<file path="config.mk">
export PLATFORM = asap7
export DESIGN_NAME = i2s_receiver
export DESIGN_NICKNAME = d
export VERILOG_FILES = /design/src/rtl/i2s_receiver.sv
export SDC_FILE = /design/constraint.sdc
export NUM_CORES = 1
export LEC_CHECK = 0
export BUFFER_PORTS_ARGS = -buffer_cell BUFx3_ASAP7_75t_R
export CELL_PAD_IN_SITES_DETAIL_PLACEMENT = 0
export CELL_PAD_IN_SITES_GLOBAL_PLACEMENT = 1
export CORE_MARGIN = 2
export CORE_UTILIZATION = 45
export CORNER = TC
export CTS_CLUSTER_DIAMETER = 20
export DETAILED_ROUTE_END_ITERATION = 7
export PLACE_DENSITY = 0.76
export SLEW_MARGIN = 30
export SYNTH_ARGS = -nofsm -noshare
export SYNTH_HDL_FRONTEND = slang
export SYNTH_SLANG_ARGS = --single-unit
</file>
<file path="constraint.sdc">
# times in ps, capacitances in fF
create_clock -name clk -period 380 [get_ports clk]
set_input_delay 57 -clock clk [delete_from_list [all_inputs] [get_ports clk]]
set_output_delay 57 -clock clk [all_outputs]
set_load 5 [all_outputs]
</file>
<file path="src/rtl/i2s_receiver.sv">
// i2s_receiver: Philips-format I2S slave receiver, oversampled and deserialised in the clk domain.
// Define I2S_RX_FS_MEAS_EN to add the fs_period frame-length measurement output.
module i2s_receiver #(
   parameter int I2S_BITS = 24,
   parameter int TIMEOUT  = 64
) (
   input  logic                clk,
   input  logic                reset,
   input  logic                i2s_bck,
   input  logic                i2s_lrck,
   input  logic                i2s_data,
   output logic [I2S_BITS-1:0] left,
   output logic [I2S_BITS-1:0] right,
   output logic                valid,
   output logic                locked,
`ifdef I2S_RX_FS_MEAS_EN
   output logic [15:0]         fs_period,
`endif
   output logic                frame_err
);
   localparam int TW = $clog2(TIMEOUT + 1);
   localparam logic [5:0] NB = 6'(I2S_BITS);
   typedef enum logic {HUNT, RECV} state_t;
   state_t state, state_nx;
   logic [2:0] bck_s;
   logic [1:0] lrck_s, data_s;
   logic lrck_q;
   logic [5:0] cnt, cnt_nx;
   logic [I2S_BITS-1:0] sh, word_nx, hold;
   logic [TW-1:0] tcnt;
   logic rise, fall_ev, raise_ev, short_slot, timeout, left_end, right_end, err;
   assign rise       = bck_s[1] & ~bck_s[2];
   assign fall_ev    = rise & lrck_q & ~lrck_s[1];
   assign raise_ev   = rise & ~lrck_q & lrck_s[1];
   assign cnt_nx     = (cnt == 6'd63) ? cnt : cnt + 6'd1;
   assign word_nx    = (cnt < NB) ? {sh[I2S_BITS-2:0], data_s[1]} : sh;
   assign short_slot = cnt_nx < NB;
   assign timeout    = !rise && tcnt == TW'(TIMEOUT - 1);
   always_comb begin
      state_nx  = state;
      left_end  = 1'b0;
      right_end = 1'b0;
      err       = 1'b0;
      if (timeout)
         state_nx = HUNT;
      else if (state == HUNT)
         state_nx = fall_ev ? RECV : HUNT;
      else if (fall_ev | raise_ev) begin
         err       = short_slot;
         left_end  = raise_ev & ~short_slot;
         right_end = fall_ev & ~short_slot;
         // a short slot ended by an lrck fall is itself the new alignment edge
         state_nx  = (short_slot & raise_ev) ? HUNT : RECV;
      end
   end
   always_ff @(posedge clk or posedge reset)
      if (reset) state <= HUNT;
      else       state <= state_nx;
   always_ff @(posedge clk or posedge reset)
      if (reset) begin
         bck_s     <= '0;
         lrck_s    <= '0;
         data_s    <= '0;
         lrck_q    <= 1'b0;
         cnt       <= '0;
         sh        <= '0;
         hold      <= '0;
         tcnt      <= '0;
         left      <= '0;
         right     <= '0;
         valid     <= 1'b0;
         locked    <= 1'b0;
         frame_err <= 1'b0;
      end else begin
         bck_s     <= {bck_s[1:0], i2s_bck};
         lrck_s    <= {lrck_s[0], i2s_lrck};
         data_s    <= {data_s[0], i2s_data};
         valid     <= right_end;
         frame_err <= err;
         tcnt      <= rise ? '0 : (tcnt == TW'(TIMEOUT)) ? tcnt : tcnt + TW'(1);
         if (rise) lrck_q <= lrck_s[1];
         if (timeout | (state == HUNT) | fall_ev | raise_ev) begin
            cnt <= '0;
            sh  <= '0;
         end else if (rise) begin
            cnt <= cnt_nx;
            sh  <= word_nx;
         end
         if (timeout)       hold <= '0;
         else if (left_end) hold <= word_nx;
         if (right_end) begin
            right  <= word_nx;
            left   <= hold;
            locked <= 1'b1;
         end else if (err | timeout)
            locked <= 1'b0;
      end
`ifdef I2S_RX_FS_MEAS_EN
   logic [15:0] fcnt;
   always_ff @(posedge clk or posedge reset)
      if (reset) begin
         fcnt      <= '0;
         fs_period <= '0;
      end else begin
         fcnt      <= fall_ev ? 16'd1 : (&fcnt) ? fcnt : fcnt + 16'd1;
         fs_period <= (err | timeout) ? 16'd0 : right_end ? fcnt : fs_period;
      end
`endif
endmodule

</file>
==> reports/results.md, run 1 <==
| Stage | Parameter | Value |
|---|---|---|
| routing | Overall via count from detail_route | 5623 |
| clock network | Number of setup buffers added after CTS | 0 |
| routing | M2 Wirelength | 681 um |
| run status | Outcome | complete, no violations |
| finish | Synth-to-Final Area Change | 20.2% |
| placement | Total half-perimeter wirelength after legalization and detailed placement | 1110 um |
| clock network | Cell at the root of the clock tree | BUFx4 |
| timing | Ratio of final minimum period to clock period | 88.8% |
| synth | Share of synthesized registers carrying an async set or reset | 100% |
| timing | Hold Violations, Final | 0 |
| worst setup path | Peak per-stage delay on the critical path | 87 ps |
| routing | Wire length after detailed routing | 1690 um |
| synth | Area fraction in and, or, nand and nor cells after synthesis | 10.2% |
| die | Cell row count | 49 |
| finish | Most used cells in the layout excluding fill and tap cells | DFFASRHQNx1 (121), TIEHIx1 (121), INVx1 (86) |
| clock network | CTS H-tree depth | 4 |
| synth | Main synth FF type | DFFASRHQNx1 |
| routing | Via density per instance | 6.85 |
| finish | Count of nets after finishing | 715 |
| placement | Total of buffers placed on input and output ports | 55 |
| finish | Fraction of final layout cells with drive strength greater than 1 | 28.5% |
| grt | First-pass GRT wire length | 2660 um |
| synth | Seq cells post-synth | 121 |
| worst setup path | Startpoint Class | flip-flop |
| die | Number of ports placed on the die boundary | 56 |
| grt | Total grt overflow | 0 |
| worst setup path | Critical path, cell by cell | BUFx3, OAI21x1, AO21x1, NAND2x1, OA211x2 |
| timing | Achievable clock frequency | 2.96 GHz |
| worst setup path | Maximum fanout count along the critical path | 25 |
| worst setup path | Count of buffering cells on the critical path with inverters included | 1 |
| routing | Routed Antenna Nets | 0 |
| pwr | Peak supply drop | 2.96 mV |
| worst setup path | Gate family responsible for the most delay along the worst path | compound AO/OA/AOI/OAI gates |
| grt | Via count of the first global-routing pass | 5077 |
| clock network | Clock tree from TritonCTS | done |
| routing | Highest metal used | M5 |
| synth | Share of the yosys chip area belonging to registers | 54.9% |
| synth | Number of unique standard cell types used by synthesis | 31 |
| routing | Post-DR wirelength/cell | 2.06 um |
| synth | Post-synthesis share of cell area spent on full adders, half adders and majority gates | 0% |
| synth | Main combinational cell family by area after synthesis | compound AO/OA/AOI/OAI gates |
| synth | Mean instance size in the synthesized netlist | 0.157 um2 |
| timing | Max transition margin | 46.0% |
| worst setup path | Data required time of the critical path | 454 ps |
| synth | Netlist area before placement | 83.5 um2 |
| clock network | Clk Latency, worst-skew pair | 84 ps |
| finish | Share of the core filled with cells | 56.0% |
| worst setup path | Kind of end point of the critical path | flip-flop |
| grt | Pin count of the biggest net entering global routing | 52 |
| routing | DRT iter0 DRCs | 126 |
| clock network | Buffer depth of the longest clock path | 2 |
| timing | Summed negative setup slack over all endpoints | 0 ps |
| grt | Total global-route track usage | 6.70% |
| routing | Drc violations | 0 |
| routing | Total length of routed M4 wires | 128 um |
| timing | Final slew viol count | 0 |
| finish | N_diodes | 0 |
| die | Y dimension of the die | 17.6 um |
| flow run | Max Cap Violations | 0 |
| worst setup path | Type of the worst setup path | reg -> reg |
| clock network | Sinks on Clock Net | 121 |
| worst setup path | Data arrival, critical path | 412 ps |
| timing | RSZ-0062 raised after global routing | false |
| timing | Slew at the pin closest to its max-slew limit | 173 ps |
| die | Std-Cell Core Area | 179 um2 |
| timing | Final critical-path required period | 338 ps |
| die | Starting utilization of the core area | 46.6% |
| die | Die width | 17.6 um |
| worst setup path | Max stage delay cell, worst path | DFFASRHQNx1 |
| clock network | Clock slew at reported path FFs | 15 ps |
| pwr | Leakage power summed over all cells | 76.5 nW |
| pwr | Power density of the placed cells | 7090 nW/um2 |
| timing | Worst clock skew | 5.47 ps |
| synth | Mapped Cells | 532 |
| synth | Xor/xnor share of the synthesized area | 0.384% |
| die | Area of the die | 311 um2 |
| synth | Total number of yosys warnings | 1 |
| routing | Number of optimization iterations in the first detailed-route pass | 4 |
| min path | Hold Path Class | in -> reg |
| synth | Compound-Gate Fraction of Synth Area | 25.8% |
| clock network | Number of clock buffers inserted by TritonCTS | 17 |
| placement | Global placer's final weighted congestion | 0.556 |
| routing | M3 wire length | 841 um |
| timing | Count of final setup violators | 0 |
[power breakdown]
| group | internal (mW) | total, mW | switching (mW) | leakage (nW) |
|---|---|---|---|---|
| clock network | 0.248 | 0.409 | 0.161 | 7.38 |
| logic | 0.0252 | 0.0624 | 0.0371 | 51.7 |
| registers | 0.229 | 0.240 | 0.0108 | 17.4 |
| total | 0.502 | 0.712 | 0.209 | 76.5 |
[routing by layer]
layer,up-vias,global-route usage [%]
M1,2041,-
M2,3220,16.2
M3,314,12.9
M4,48,1.66
M5,0,2.01
M6,0,0
M7,-,0
[area by class of cell]
type,count,area [um2]
Clock buffer,23,4.45
Clock inverter,9,0.744
Timing Repair Buffer,78,6.84
Fill cell,953,78.9
Sequential cell,121,45.9
Multi-Input combinational cell,282,30.4
Inverter,89,3.95
Tie cell,121,5.29
Tap cell,98,2.86
[through the flow]
| step | cell area [um2] | hold WS, ps | std cells | power (mW) | setup slack, ps |
|---|---|---|---|---|---|
| 3_5_place_dp | 94.7 | 47.1 | 782 | 0.306 | 45.4 |
| 3_3_place_gp | 94.7 | 47.0 | 782 | 0.305 | 50.1 |
| 2_1_floorplan | 88.8 | 46.6 | 652 | 0.297 | 101 |
| 4_1_cts | 100 | 4.41 | 821 | 0.715 | 43.7 |
| 5_1_grt | 100 | 2.71 | 821 | 0.733 | 32.7 |
| 6_report | 100 | 7.83 | 821 | 0.712 | 42.4 |
[registers in the layout, indices dropped and copies added, names as in the netlist]
signal     flops
tcnt           7
state          1
frame_err      1
bck_s          3
valid          1
left          24
data_s         2
lrck_q         1
lrck_s         2
cnt            6
hold          24
sh            24
right         24
locked         1
[worst paths after layout]
kind / startpoint / to / slack [ps] / depth (start not counted)
setup / recovery: cnt[4] / sh[19] / 42 / 5
hold / removal: i2s_bck / bck_s[0] / 8 / 3
setup reg to reg: cnt[4] / sh[19] / 42 / 5
hold reg to reg: bck_s[0] / bck_s[1] / 46 / 1
max in group asynchronous: reset / hold[6] / 226 / 4
min in group asynchronous: reset / sh[7] / 14 / 3
[cells by family (layout without fill, tap and decap cells)]
kind of cell,Yosys count,after routing
AOI/OAI and AO/OA,187,187
xor gates and xnor gates,2,2
buffers and inverters,128,199
DFF,121,121
other,1,121
and+or+nand+nor,93,93
[cell usage after synthesis, drive strengths merged, types with 3 or more instances]
library cell | instances | area (um2)
BUF | 39 | 3.32
OAI22 | 24 | 3.50
AND4 | 3 | 0.321
OAI21 | 30 | 3.50
NOR2 | 6 | 0.583
NAND2 | 33 | 2.89
INV | 89 | 3.92
AO21 | 25 | 2.19
OA21 | 29 | 2.96
OA211 | 52 | 6.07
OR4 | 3 | 0.306
OR3 | 32 | 2.80
AND2 | 5 | 0.437
AND3 | 6 | 0.525
DFFASRHQN | 121 | 45.9
AOI21 | 24 | 2.80
[repair_timing]
action | in CTS | in global routing
gates resized for setup | 0 | 0
hold buffers | 7 | 0
hold endpoints to repair | 5 | 0
[worst register-to-register path, stage delays in order (launching register included)]
cell	delay (ps)
DFFASRHQNx1	87
BUFx3	51
OAI21x1	86
AO21x1	56
NAND2x1	12
OA211x2	38
No activity file was read; power rests on OpenSTA's default activity.
==> inputs of run 2 (changes only) <==
--- a/config.mk
+++ b/config.mk
@@ -5,6 +5,7 @@
 export SDC_FILE = /design/constraint.sdc
 export NUM_CORES = 1
 export LEC_CHECK = 0
+export ABC_AREA = 1
 export BUFFER_PORTS_ARGS = -buffer_cell BUFx3_ASAP7_75t_R
 export CELL_PAD_IN_SITES_DETAIL_PLACEMENT = 0
 export CELL_PAD_IN_SITES_GLOBAL_PLACEMENT = 1
==> reports/results.md, run 2 <==
| Stage | Parameter | Value |
|---|---|---|
| finish | Count of placed standard cells in the final layout, fillers left out | 935 |
| die | Std-Cell Core Area | 202 um2 |
| clock network | Number of setup buffers added after CTS | 0 |
| routing | Wire length after detailed routing | 1650 um |
| timing | Ratio of final minimum period to clock period | 86.1% |
| clock network | Total of cells resized after clock tree synthesis | 0 |
| die | Cell row count | 52 |
| placement | Global placer's final weighted congestion | 0.523 |
| finish | Fraction of final layout cells with drive strength greater than 1 | 16.7% |
| synth | Compound-Gate Fraction of Synth Area | 11.1% |
| timing | Post-layout worst setup margin | 53.0 ps |
| worst setup path | Type of the worst setup path | reg -> reg |
| synth | Netlist area before placement | 94.1 um2 |
| synth | Most used standard cell by instance count after synthesis | NAND2x1 |
| routing | Post-DR wirelength/cell | 1.77 um |
| worst setup path | Data arrival, critical path | 401 ps |
| timing | Worst clock skew | 4.97 ps |
| grt | GRT M4 Usage | 1.62% |
| min path | Hold Path Class | in -> async |
| finish | Fill cell count | 1095 |
| clock network | Buffer depth of the longest clock path | 2 |
| timing | Hold Violations, Final | 0 |
| worst setup path | Startpoint Class | flip-flop |
| placement | Worst setup slack before clock tree synthesis | 75.3 ps |
| synth | Seq cells post-synth | 121 |
| worst setup path | FF-to-FF path depth | 7 |
| routing | Overall via count from detail_route | 5721 |
| worst setup path | Kind of end point of the critical path | flip-flop |
| finish | N_diodes | 0 |
| synth | Top post-synthesis cells by area | DFFASRHQNx1 (49%), NAND2x1 (12%), NAND3x1 (8.2%), OAI21x1 (6.3%), NOR2x1 (6.1%) |
| flow run | Max Cap Violations | 0 |
| clock network | Clock slew at reported path FFs | 14 ps |
| finish | Most common cell after layout, fill and taps aside | NAND2x1 |
| clock network | Clock tree from TritonCTS | done |
| placement | Cell count after placement | 898 |
| clock network | CTS H-tree depth | 4 |
| grt | Total grt overflow | 0 |
| routing | DRT iter0 DRCs | 80 |
| die | Die width | 18.5 um |
| grt | GR M3 Demand/Resource | 12.0% |
| clock network | Sinks on Clock Net | 121 |
| grt | First-pass GRT wire length | 2730 um |
| die | Starting utilization of the core area | 46.6% |
| worst setup path | R2r endpoint | right[4] |
| pwr | Power density of the placed cells | 6560 nW/um2 |
| timing | Summed negative setup slack over all endpoints | 0 ps |
| synth | Main combinational cell family by area after synthesis | simple AND/OR/NAND/NOR gates |
| synth | Main synth FF type | DFFASRHQNx1 |
| timing | Max transition margin | 43.9% |
| synth | Mean instance size in the synthesized netlist | 0.148 um2 |
| grt | Pin count of the biggest net entering global routing | 53 |
| synth | Area fraction of the dominant cell type after synthesis | 48.8% |
| routing | Drc violations | 0 |
| die | Area of the die | 341 um2 |
| clock network | Number of clock buffers inserted by TritonCTS | 17 |
| timing | Count of final setup violators | 0 |
| grt | M2 Track Usage GR | 14.7% |
| synth | Share of the yosys chip area belonging to registers | 48.8% |
| synth | Share of synthesized registers carrying an async set or reset | 100% |
| synth | Total number of yosys warnings | 1 |
| finish | Count of nets after finishing | 824 |
| timing | Slew at the pin closest to its max-slew limit | 180 ps |
| synth | Number of unique standard cell types used by synthesis | 30 |
| die | Y dimension of the die | 18.5 um |
| worst setup path | Data required time of the critical path | 454 ps |
| timing | Final critical-path required period | 327 ps |
| grt | Total global-route track usage | 6.08% |
| run status | Outcome | complete, no violations |
| placement | Total half-perimeter wirelength after legalization and detailed placement | 1180 um |
| grt | Via count of the first global-routing pass | 5428 |
| synth | Most numerous cell types in the synthesized netlist | NAND2x1 (131), DFFASRHQNx1 (121), INVx1 (96), NOR2x1 (66), OAI21x1 (51) |
| routing | Routed Antenna Nets | 0 |
| synth | Leading area contributor after synthesis | DFFASRHQNx1 |
| routing | Total length of routed M4 wires | 108 um |
| grt | Top Usage Layer GRT | M2 |
| routing | Via density per instance | 6.12 |
| placement | Total of buffers placed on input and output ports | 55 |
| timing | RSZ-0062 raised after global routing | false |
| timing | Achievable clock frequency | 3.06 GHz |
| finish | Synth-to-Final Area Change | 18.3% |
| synth | Post-synthesis share of cell area spent on full adders, half adders and majority gates | 0% |
| timing | Final slew viol count | 0 |
| worst setup path | Maximum fanout count along the critical path | 48 |
| pwr | Peak supply drop | 3.00 mV |
| worst setup path | Startpoint of the most critical register-to-register path | bck_s[1] |
| worst setup path | Slack of the worst reg-to-reg path | 53 ps |
| die | Number of ports placed on the die boundary | 56 |
| synth | Xor/xnor share of the synthesized area | 0.511% |
| routing | M3 wire length | 835 um |
| clock network | Total of hold buffers inserted after clock tree synthesis | 6 |
| synth | Area fraction in and, or, nand and nor cells after synthesis | 31.4% |
| finish | Most used cells in the layout excluding fill and tap cells | NAND2x1 (131), DFFASRHQNx1 (121), TIEHIx1 (121) |
| clock network | Clk Latency, worst-skew pair | 82 ps |
| synth | Mapped Cells | 637 |
| routing | M2 Wirelength | 677 um |
| pwr | Leakage power summed over all cells | 83.1 nW |
| routing | Number of optimization iterations in the first detailed-route pass | 3 |
| clock network | Cell at the root of the clock tree | BUFx4 |
## run 2: cell count changes after synthesis, moves of 7 or more
cell / before / now
NAND3x1: 0 / 48
NAND2x1: 33 / 131
OAI21x1: 30 / 51
AO21x1: 25 / 4
OA21x2: 29 / 6
OAI22x1: 24 / 0
OA211x2: 52 / 1
BUFx2: 30 / 14
BUFx6f: 0 / 7
OR3x1: 32 / 19
NOR2x1: 5 / 66
INVx1: 87 / 96
## run 2: layout make-up
type                            count  area (um2)  area share [%]
Sequential cell                   121        45.9            41.2
Tap cell                          104        3.03            2.72
Clock inverter                      5       0.379           0.341
Timing Repair Buffer               77        7.00            6.29
Tie cell                          121        5.29            4.75
Clock buffer                       26        4.87            4.37
Inverter                           99        4.42            3.97
Multi-Input combinational cell    382        40.5            36.3
## run 2: kinds of logic after synthesis
family | after synthesis
flops | 121
buf+inv | 133
compound gates | 91
xor+xnor | 3
other cells | 1
simple gates | 288
## run 2: worst max-delay path by stage
stage             start        to  slack, ps
6_report       bck_s[1]  right[4]         53
4_1_cts         tcnt[0]    sh[10]         76
3_3_place_gp    tcnt[0]     sh[9]         81
2_1_floorplan    cnt[3]   hold[0]        120
5_1_grt        bck_s[1]  right[4]         51
3_5_place_dp    tcnt[0]    sh[20]         75
## run 2: stage by stage
stage / hold WS, ps / utilization [%] / area, um2 / power (mW)
2_1_floorplan: 46.6 / - / 99.3 / 0.313
4_1_cts: 5.40 / 55.2 / 111 / 0.736
3_5_place_dp: 46.9 / 52.4 / 106 / 0.322
6_report: 7.60 / 55.2 / 111 / 0.730
5_1_grt: 2.69 / 55.2 / 111 / 0.754
3_3_place_gp: 46.7 / 52.4 / 106 / 0.321
## run 2: routing by layer
layer	part of all wire, %	vias to the layer above
M1	-	2196
M2	41	3217
M3	51	262
M4	6.5	46
M5	1.9	0
M6	0	0
M7	0	-
## run 2: worst max-delay path: stages, from the launching register on
cell,delay (ps)
DFFASRHQNx1,66
NOR2x2,33
NAND2x2,23
NOR2x2,20
AND2x4,27
BUFx6f,32
NAND3x1,53
NAND2x1,15
## run 2: power by group
group	total (mW)	internal, mW	switching (mW)
registers	0.236	0.228	0.00825
logic	0.0819	0.0223	0.0595
clock network	0.412	0.263	0.149
==> inputs of run 3 (changes only) <==
==> constraint.sdc (replaced) <==
# times in ps, capacitances in fF
create_clock -name clk -period 380 [get_ports clk]
set_input_delay 0 -clock clk [delete_from_list [all_inputs] [get_ports clk]]
set_output_delay 0 -clock clk [all_outputs]
set_load 5 [all_outputs]
==> reports/results.md, run 3 (same netlist as run 2, synthesis figures left out) <==
| Stage | Parameter | Value |
|---|---|---|
| worst setup path | Slack of the worst reg-to-reg path | 49 ps |
| worst setup path | Startpoint Class | flip-flop |
| worst setup path | Startpoint of the most critical register-to-register path | bck_s[1] |
| routing | Drc violations | 0 |
| placement | Post-DP Area | 105 um2 |
| worst setup path | Gate family responsible for the most delay along the worst path | simple AND/OR/NAND/NOR gates |
| finish | Synth-to-Final Area Change | 19.4% |
| die | Die width | 18.5 um |
| routing | DRT iter0 DRCs | 67 |
| worst setup path | Most common cell on crit path | NOR2x2 |
| grt | Pin count of the biggest net entering global routing | 62 |
| worst setup path | Count of buffering cells on the critical path with inverters included | 1 |
| worst setup path | Data arrival, critical path | 405 ps |
| finish | Most used cells in the layout excluding fill and tap cells | NAND2x1 (131), DFFASRHQNx1 (121), TIEHIx1 (121) |
| timing | Summed negative setup slack over all endpoints | 0 ps |
| routing | Routed Antenna Nets | 0 |
| timing | Post-layout worst setup margin | 49.0 ps |
| clock network | Clock slew at reported path FFs | 14 ps |
| run status | Outcome | complete, no violations |
| finish | Final standard cell area without fillers | 112 um2 |
| grt | First-pass GRT wire length | 2730 um |
| timing | Slew at the pin closest to its max-slew limit | 214 ps |
| timing | Worst clock skew | 5.31 ps |
| placement | Total half-perimeter wirelength after legalization and detailed placement | 1130 um |
| finish | Count of nets after finishing | 838 |
| die | Cell row count | 52 |
| timing | Final slew viol count | 0 |
| placement | Cell count after placement | 896 |
| worst setup path | Critical path, cell by cell | NOR2x2, NAND2x2, NOR2x2, AND2x4, BUFx6f, NAND3x1, NAND2x1 |
| die | Starting utilization of the core area | 46.6% |
| worst setup path | Max stage delay cell, worst path | DFFASRHQNx1 |
| clock network | Number of clock buffers inserted by TritonCTS | 17 |
| die | Std-Cell Core Area | 202 um2 |
| worst setup path | Peak per-stage delay on the critical path | 67 ps |
| finish | Count of placed standard cells in the final layout, fillers left out | 949 |
| worst setup path | Data required time of the critical path | 454 ps |
| timing | Max transition margin | 33.2% |
| worst setup path | Worst setup path startpoint | bck_s[1] |
| finish | Fraction of final layout cells with drive strength greater than 1 | 18.1% |
| pwr | Leakage power summed over all cells | 83.9 nW |
| finish | Share of the core filled with cells | 55.7% |
| clock network | CTS H-tree depth | 4 |
| finish | N_diodes | 0 |
| grt | Total global-route track usage | 6.03% |
| routing | Number of optimization iterations in the first detailed-route pass | 2 |
| worst setup path | Number of cells on the critical path | 7 |
| placement | Total of buffers placed on input and output ports | 55 |
| finish | Most common cell after layout, fill and taps aside | NAND2x1 |
| finish | Fill cell count | 1091 |
| pwr | Power density of the placed cells | 6550 nW/um2 |
| timing | Minimum hold slack | 2.46 ps |
| worst setup path | Kind of end point of the critical path | flip-flop |
| min path | Hold Path Class | in -> reg |
| clock network | Buffer depth of the longest clock path | 2 |
| worst setup path | Maximum fanout count along the critical path | 48 |
| timing | Achievable clock frequency | 3.02 GHz |
| routing | Wire length after detailed routing | 1630 um |
| worst setup path | Critical path endpoint | right[7] |
| routing | Via density per instance | 6.09 |
| timing | Ratio of final minimum period to clock period | 87.1% |
| worst setup path | FF-to-FF path depth | 7 |
| routing | Post-DR wirelength/cell | 1.71 um |
| pwr | Peak supply drop | 2.94 mV |
| grt | Total grt overflow | 0 |
| worst setup path | R2r endpoint | right[7] |
| clock network | Clock tree from TritonCTS | done |
| placement | Global placer's final weighted congestion | 0.519 |
| clock network | Cell at the root of the clock tree | BUFx4 |
| die | Y dimension of the die | 18.5 um |
| clock network | Clk Latency, worst-skew pair | 83 ps |
| clock network | Sinks on Clock Net | 121 |
| timing | Final critical-path required period | 331 ps |
| timing | RSZ-0062 raised after global routing | false |
| die | Number of ports placed on the die boundary | 56 |
| timing | Count of final setup violators | 0 |
| die | Area of the die | 341 um2 |
| worst setup path | Type of the worst setup path | reg -> reg |
| grt | Via count of the first global-routing pass | 5557 |
| routing | Overall via count from detail_route | 5777 |
| placement | Worst setup slack before clock tree synthesis | 74.7 ps |
| flow run | Max Cap Violations | 0 |
| pwr | Overall power consumption | 736 uW |
| clock network | Number of setup buffers added after CTS | 0 |
| timing | Hold Violations, Final | 0 |
run 3: layout make-up:
class	instances	area, um2	area share (%)
clock inverters	4	0.306	0.273
clock buffers	27	4.96	4.41
tie cells	121	5.29	4.71
inverters	99	4.42	3.93
well taps	104	3.03	2.70
repair buffers	91	7.98	7.10
flip-flops and latches	121	45.9	40.8
multi-input cells	382	40.5	36.0
run 3: power breakdown:
part | internal, mW | switching [mW]
Sequential | 0.228 | 0.00805
Combinational | 0.0233 | 0.0594
Clock | 0.267 | 0.150
run 3: tightest hold or removal path: cells and delay by family:
| family | cells | cell delay, ps |
|---|---|---|
| buf+inv | 6 | 99 |
run 3: metal layers:
metal / wire [um] / track usage, % / part of all wire [%] / up-vias
M1: - / - / - / 2224
M2: 697 / 14.1 / 43 / 3327
M3: 813 / 12.1 / 50 / 177
M4: 88 / 1.79 / 5.4 / 49
M5: 26 / 1.38 / 1.6 / 0
M6: 0 / 0 / 0 / 0
M7: 0 / 0 / 0 / -
run 3: timing repair:
action,4_1_cts,5_1_grt
endpoints found under the hold margin,64,4
setup endpoints to repair,0,0
hold buffers,21,1
run 3: worst min-delay path by stage:
stage              from   endpoint  slack (ps)  cells after the start
6_report       i2s_data  data_s[0]           2                      6
5_1_grt        i2s_data  data_s[0]         0.8                      6
4_1_cts        i2s_data  data_s[0]         0.2                      6
3_5_place_dp   i2s_lrck  lrck_s[0]           4                      1
3_3_place_gp    i2s_bck   bck_s[0]           4                      1
2_1_floorplan   i2s_bck   bck_s[0]         -10                      0
